[config.mk]
export PLATFORM = asap7
export DESIGN_NAME = operand_fetch
export DESIGN_NICKNAME = d
export VERILOG_FILES = /design/src/rtl/operand_fetch.sv
export SDC_FILE = /design/constraint.sdc
export NUM_CORES = 2
export LEC_CHECK = 0
export BUFFER_PORTS_ARGS = -buffer_cell BUFx2_ASAP7_75t_R
export CAP_MARGIN = 0
export CORE_UTILIZATION = 45
export CORNER = BC
export DETAILED_ROUTE_END_ITERATION = 16
export GPL_TIMING_DRIVEN = 1
export PLACE_DENSITY = 0.6
export SLEW_MARGIN = 20
export SYNTH_ARGS = -nofsm -noshare
export SYNTH_HDL_FRONTEND = slang
export SYNTH_SLANG_ARGS = --single-unit
[constraint.sdc]
# times in ps, capacitances in fF
create_clock -name clk -period 300 [get_ports clk]
set_input_delay 60 -clock clk [delete_from_list [all_inputs] [get_ports clk]]
set_output_delay 60 -clock clk [all_outputs]
set_load 5 [all_outputs]
[src/rtl/operand_fetch.sv]
// operand_fetch: register-read stage feeding the ALU, with writeback bypass and stall-time operand refresh.
module operand_fetch #(
  parameter int XLEN  = 32,
  parameter int NREGS = 32
) (
  input  logic            clk,
  input  logic            resetn,
  input  logic            in_valid,
  output logic            in_ready,
  input  logic [2:0]      in_opcode,
  input  logic [4:0]      in_rs1,
  input  logic [4:0]      in_rs2,
  input  logic [4:0]      in_rd,
  input  logic [XLEN-1:0] in_imm,
  input  logic            in_use_imm,
  input  logic            wb_en,
  input  logic [4:0]      wb_rd,
  input  logic [XLEN-1:0] wb_data,
  output logic            out_valid,
  input  logic            out_ready,
  output logic [2:0]      out_opcode,
  output logic [XLEN-1:0] out_left,
  output logic [XLEN-1:0] out_right,
  output logic [4:0]      out_rd
);
  logic [XLEN-1:0] r_rf [NREGS];
  logic [4:0]      r_rs1;
  logic [4:0]      r_rs2;
  logic            r_use_imm;
  logic            w_wb_ok;
  logic            w_accept;
  logic            w_stall;
  logic [XLEN-1:0] w_rs1_val;
  logic [XLEN-1:0] w_rs2_val;
  // x0 and indices beyond the implemented file are hardwired to zero
  function automatic logic idx_ok(input logic [4:0] r);
    return r != 5'd0 && 32'(r) < NREGS;
  endfunction
  function automatic logic [XLEN-1:0] rd_reg(input logic [4:0] r);
    return !idx_ok(r) ? '0 : (w_wb_ok && wb_rd == r) ? wb_data : r_rf[r];
  endfunction
  assign w_wb_ok   = wb_en && idx_ok(wb_rd);
  assign in_ready  = !out_valid || out_ready;
  assign w_accept  = in_valid && in_ready;
  assign w_stall   = out_valid && !out_ready;
  assign w_rs1_val = rd_reg(in_rs1);
  assign w_rs2_val = rd_reg(in_rs2);
  always_ff @(posedge clk) begin
    if (!resetn) begin
      for (int i = 0; i < NREGS; i++) r_rf[i] <= '0;
      out_valid  <= 1'b0;
      out_opcode <= '0;
      out_left   <= '0;
      out_right  <= '0;
      out_rd     <= '0;
      r_rs1      <= '0;
      r_rs2      <= '0;
      r_use_imm  <= 1'b0;
    end else begin
      if (w_wb_ok) r_rf[wb_rd] <= wb_data;
      if (w_accept) begin
        out_valid  <= 1'b1;
        out_opcode <= in_opcode;
        out_rd     <= in_rd;
        out_left   <= w_rs1_val;
        out_right  <= in_use_imm ? in_imm : w_rs2_val;
        r_rs1      <= in_rs1;
        r_rs2      <= in_rs2;
        r_use_imm  <= in_use_imm;
      end else begin
        if (out_ready) out_valid <= 1'b0;
        // held operands track writebacks so the ALU never sees a stale source
        if (w_stall && w_wb_ok && wb_rd == r_rs1) out_left <= wb_data;
        if (w_stall && w_wb_ok && !r_use_imm && wb_rd == r_rs2) out_right <= wb_data;
      end
    end
  end
endmodule

Word-level counts from Yosys, hierarchy flattened
Memory sizes are Yosys's and may differ from the RTL's.
Cells that the tools add are included.
W data, S select, Z words.
Cells by class
  reduce and logical (&&, ||, !) cells: 20
  equality and inequality tests: 4
  multiplexer cells: 18
Operators with widths (number)
  $mux W32: 10
  $reduce_or A32 Y1: 1
  $eq A5 B5 Y1: 4
  $reduce_bool A5 Y1: 3
  $logic_and A1 B1 Y1: 9
  $mux W1: 7
  $reduce_bool A2 Y1: 3
  $mux W5: 1
  $logic_not A1 Y1: 3
  $logic_or A1 B1 Y1: 1
Storage, ports and cells
  bits in writable memories: 1024
  register bits after elaboration: 84
  word-level logic and storage cells: 51
  memories: 1
  bits of input ports: 93
  output and inout port bits: 74
Memory list
  r_rf: depth 32, width 32, read ports 2, clocked after memory_dff 0, wr ports 32, line 26  | logic [XLEN-1:0] r_rf [NREGS];

Depth between registers and ports, before layout
  depth after elaboration: 7
  gate-level depth with buffers: 10
  mapped depth without buffers: 6

Least setup slack after synthesis
No wires, ideal clock.
  kind: input port to flip-flop
  start point: in wb_rd[3]
  end point: reg out_left[16]
  library setup time: 15.1 ps
  data required time: 284.9 ps
  stages on the path: 9
  data arrival time: 231.7 ps
  setup slack: 53.1 ps
  buffers on the path: 3
  cells stage by stage: BUFx6f -> OR5x2 -> AND3x2 -> BUFx6f -> AO21x2 -> BUFx4f -> NAND2x2 -> AO21x1 -> OA31x2
Between the ends
  longest elaborated chain between the ends: 6
  elaborated cells between the ends (all ways): 11
  those cells by class: eq/ne (2); mux (3); reduce/logical (6)
Ends and longest elaborated chain
  start: declaration: line 17  | input logic [4:0] wb_rd,
  $reduce_bool A5 Y1: line 37  | return r != 5'd0 && 32'(r) < NREGS;
  $logic_and A1 B1 Y1: line 42  | assign w_wb_ok = wb_en && idx_ok(wb_rd);
  $logic_and A1 B1 Y1: line 40  | return !idx_ok(r) ? '0 : (w_wb_ok && wb_rd == r) ? wb_data : r_rf[r];
  $mux W32 (2 in a row): line 40
  $mux W32: line 61  | if (w_accept) begin
  end signal: assignment: line 65  | out_left <= w_rs1_val;
  end signal: assignment: line 73  | if (w_stall && w_wb_ok && wb_rd == r_rs1) out_left <= wb_data;
  end: declaration: line 22  | output logic [XLEN-1:0] out_left,
Several ways; a longest one is shown, not always the timed one.
A chain may end at the register's enable or synchronous reset.

Worst setup path in the final report
  start point: reg out_valid
  end point: out in_ready
Between the ends
  longest elaborated chain between the ends: 2
Ends and longest elaborated chain
  start: declaration: line 19  | output logic out_valid,
  start signal: assignment: line 51  | out_valid <= 1'b0;
  start signal: assignment: line 62  | out_valid <= 1'b1;
  start signal: assignment: line 71  | if (out_ready) out_valid <= 1'b0;
  $logic_not A1 Y1: line 43  | assign in_ready = !out_valid || out_ready;
  $logic_or A1 B1 Y1: line 43
  end: declaration: line 9  | output logic in_ready,
No other way between the ends.

==> metrics.log <==
[metrics] number of placed cells counting well taps: 8437
[metrics] CTS root buf: BUFx16f_ASAP7_75t_R
[metrics] Routability Congestion: about 0.64
[metrics] first drt pass iteration count: 6
[metrics] largest net degree at the start of global routing: 105
[metrics] vias post-DR: around 82000
[metrics] relative slew slack: roughly a quarter
[metrics] per-cell via count in the routed design: between 9 and 10
[metrics] critical path start-end classification: reg2out
[metrics] area enclosed by the die boundary: ~0.0023 sq mm
[metrics] routed wl M3: roughly 16 mm
[metrics] first element of the critical path: out_valid$_SDFFE_PN0P_
[metrics] worst flop-to-flop path endpoint: out_right[25]$_SDFFE_PN0P_
[metrics] number of distinct library cell variants in the gate-level netlist after synthesis: 39
[metrics] Final Critical Period: between 200 and 300 ps
[metrics] Area Overhead vs Synth: 5.14%
[metrics] detailed-route wire length: 34.2 mm
[metrics] cell types occupying the most area after synthesis: DFFHQNx1_ASAP7_75t_R 33%, AO21x1_ASAP7_75t_R 13%, OA211x2_ASAP7_75t_R 11%
[metrics] power density over the cells: 13200 mW/mm^2
[metrics] Final Hold Violating Endpoints: 0
[metrics] post-synthesis net count: about 8400
[metrics] deepest clock path buffer count: 3
[metrics] fill cell instance count of the final layout: 10543
[metrics] number of nets in the final layout: 8185
[metrics] worst reg-to-reg setup slack: about 50 ps
[metrics] clock insertion delay at the later pin of the skew report: a little over 80 ps
[metrics] total CTS buffers: 59
[metrics] transition at the pin with the smallest max-transition slack: 241 ps
[metrics] worst endpoint data arrival time: between 150 and 200 ps
[metrics] RSZ-0062 raised after global routing: false
[metrics] static power due to leakage: between 700 and 800 nW
[metrics] synthesis-stage register bit count: 1076
[metrics] Max Fanout on Critical Path: 4
[metrics] average cell area after synthesis: 0.114 sq um
[metrics] Worst Hold Class: in2reg
[metrics] overall global routing resource usage: approximately 17%
[metrics] total standard cell area after synthesis: 939 sq um
[metrics] peak supply drop: 6130 uV
[metrics] largest stage delay on the critical path: 44 ps
[metrics] share of synthesized area occupied by flip-flops and latches: 33.4%
[metrics] starting utilization of the core area: a little under half
[metrics] fraction of post-synthesis cell area in the top cell type by area: between 30 and 40%
[metrics] die boundary width: 47.7 um
[metrics] wire length of the first global-routing pass: approximately 46 mm
[metrics] count of maximum capacitance violations: 0
[metrics] number of max-slew violations in the final report: 0
[metrics] worst clock skew: around 11 ps
[metrics] type of element capturing the critical path: primary output
[metrics] Warnings, synthesis: 1
[metrics] number of cells traversed by the worst register-to-register path: 7
[metrics] ports placed on the boundary: 167
[metrics] post-route DRC violation count: 0
[metrics] number of sinks on the clock net: 1076
[metrics] routed length per instance: 4.00 um
[metrics] Die H: 47.7 um
[metrics] Clock Pin Slew Worst Setup and Hold Paths: 15 ps
[metrics] gate count of the mapped netlist: 8263
[metrics] GRT Residual Overflow: 0
[metrics] cell accounting for the most synthesized area: DFFHQNx1_ASAP7_75t_R
[metrics] Clock H-tree levels: 2
[metrics] post-layout instance count excluding filler cells: 8561
[metrics] Site Rows: ~170
[metrics] post-layout power: 13.0 mW
[metrics] antenna diode instance count: 0
[metrics] end point of the critical path: in_ready
[metrics] count of final setup violators: 0
[metrics] CP Data Required Time: roughly 240 ps
[metrics] M4 wire length: 5.27 mm
[metrics] via count of the first global-routing pass: 65821
[metrics] CTS tree: done
[metrics] reg-to-reg startpoint: r_rs2[2]$_SDFFE_PN0P_
[metrics] cell with the biggest individual delay on the critical path: DFFHQNx1_ASAP7_75t_R
[metrics] placed wire-length estimate: 22.8 mm
[metrics] launching element type of the critical path: flip-flop
[metrics] PortBufs: about 170
[metrics] accumulated negative setup slack: 0 ps
[metrics] post-cts gate resize count: 0
[metrics] routed length on M2: ~11 mm
[metrics] DR iter-0 viols: roughly 2700
[metrics] achievable clock frequency: 3980 MHz
[metrics] run status: finished clean
[metrics] sequence of cells on the critical path: NOR2x1 -> INVx1 -> BUFx2
[metrics] antenna-violating nets left: 0
[metrics] Final Cycle Share: a little over four fifths
[metrics] Core Footprint: 0.00207 sq mm
[metrics] fraction of layout instances using a drive strength above 1: 27.0%
## cells by family after synthesis
group | synth area share (%)
flip-flops | 33.4
AO/OA/AOI/OAI | 31.6
XOR/XNOR | 0.413
AND/OR/NAND/NOR | 22.3
buffers and inverters | 12.3
## synthesized netlist by cell type
library cell,count
AND3x1_ASAP7_75t_R,1031
OR5x2_ASAP7_75t_R,1
AO22x2_ASAP7_75t_R,3
BUFx6f_ASAP7_75t_R,7
AO32x1_ASAP7_75t_R,57
NAND3x1_ASAP7_75t_R,1
NAND2x2_ASAP7_75t_R,2
AND3x2_ASAP7_75t_R,2
OA211x2_ASAP7_75t_R,912
OR3x1_ASAP7_75t_R,140
NOR2x1_ASAP7_75t_R,145
OA21x2_ASAP7_75t_R,273
OR5x1_ASAP7_75t_R,1
XNOR2x2_ASAP7_75t_R,14
AND4x1_ASAP7_75t_R,32
AO31x2_ASAP7_75t_R,31
OA31x2_ASAP7_75t_R,63
AOI21x1_ASAP7_75t_R,1
INVx2_ASAP7_75t_R,1
OR4x1_ASAP7_75t_R,85
AO21x2_ASAP7_75t_R,1
AO21x1_ASAP7_75t_R,1353
AND4x2_ASAP7_75t_R,1
AND2x4_ASAP7_75t_R,1
OA33x2_ASAP7_75t_R,41
AND5x1_ASAP7_75t_R,6
XOR2x2_ASAP7_75t_R,8
AO221x1_ASAP7_75t_R,64
NAND2x1_ASAP7_75t_R,872
INVx1_ASAP7_75t_R,1081
AND2x2_ASAP7_75t_R,29
BUFx2_ASAP7_75t_R,852
OR2x2_ASAP7_75t_R,23
AO222x2_ASAP7_75t_R,3
BUFx4f_ASAP7_75t_R,4
BUFx12f_ASAP7_75t_R,3
BUFx3_ASAP7_75t_R,41
DFFHQNx1_ASAP7_75t_R,1076
XOR2x1_ASAP7_75t_R,2
## layer usage
layer,share of wire [%],up-vias,global-route usage (%)
M1,-,28119,-
M2,33,45473,38.5
M3,48,7498,34.9
M4,15,763,6.29
M5,3.6,9,3.84
M6,0.023,4,0.0271
M7,0.082,-,0.121
## worst min path at each step
stage / startpoint / end / slack, ps / depth (start not counted)
after floorplan: r_rf[10][0]$_SDFFCE_PN0P_ / r_rf[10][0]$_SDFFCE_PN0P_ / 52 / 3
after global placement: out_rd[3]$_SDFFE_PN0P_ / out_rd[3]$_SDFFE_PN0P_ / 51 / 2
after detailed placement: out_opcode[0]$_SDFFE_PN0P_ / out_opcode[0]$_SDFFE_PN0P_ / 51 / 2
after CTS: in_imm[12] / out_right[12]$_SDFFE_PN0P_ / 0.3 / 3
after global routing: in_imm[12] / out_right[12]$_SDFFE_PN0P_ / 4 / 3
final: in_imm[12] / out_right[12]$_SDFFE_PN0P_ / 14 / 3
## report_power, final
group / switching [mW] / internal (mW)
Combinational: 1.22 / 0.882
Clock: 2.12 / 3.28
Sequential: 0.0400 / 5.50
Total: 3.38 / 9.66
## layout make-up
| class | instances | area [sq um] | share of cell area, % |
|---|---|---|---|
| Clock inverter | 13 | 1.30 | 0.131 |
| Multi-Input combinational cell | 5198 | 510 | 51.7 |
| Timing Repair Buffer | 675 | 69.7 | 7.05 |
| Clock buffer | 96 | 32.8 | 3.32 |
| Tap cell | 421 | 12.3 | 1.24 |
| Inverter | 1082 | 47.4 | 4.80 |
| Sequential cell | 1076 | 314 | 31.8 |
## cells in the final DEF, fill, tap and decap left out, drive strengths merged
cell and count:
AND2 30, AND3 1033, AND4 33, AND5 6
AO21 1354, AO22 3, AO221 64, AO222 3
AO31 31, AO32 57, AOI21 1, BUF 771
CKINVDC 1, DFFHQN 1076, INV 1094, NAND2 874
NAND3 1, NOR2 145, OA21 273, OA211 912
OA31 63, OA33 41, OR2 23, OR3 140
OR4 85, OR5 2, XNOR2 14, XOR2 10
## what timing repair did
action                    4_1_cts  5_1_grt
hold endpoints to repair       14        0
hold buffers                   15        0
setup buffers                   0        0
## worst max-delay path, delay by kind of cell, from the launching register on
family | cells | cell delay [ps]
simple gates | 1 | 23
flops | 1 | 44
buf+inv | 2 | 43
## metrics by stage
| stage | hold WS [ps] | area, sq um | util (%) | setup slack (ps) |
|---|---|---|---|---|
| 4_1_cts | 0.267 | 988 | 47.7 | 35.1 |
| 6_report | 14.2 | 988 | 47.7 | 48.6 |
| 5_1_grt | 3.89 | 988 | 47.7 | 38.7 |
| 3_3_place_gp | 51.3 | 952 | 46.0 | 5.62 |
| 3_5_place_dp | 51.4 | 952 | 46.0 | 4.49 |
| 2_1_floorplan | 52.5 | 939 | - | 53.1 |
## flip-flops by register name (all words and copies together), names as in the netlist
signal,count
r_use_imm,1
out_opcode,3
out_rd,5
r_rs1,5
r_rs2,5
out_left,32
r_rf,992
out_valid,1
out_right,32
Note: power is estimated with default switching activity, not from simulation.
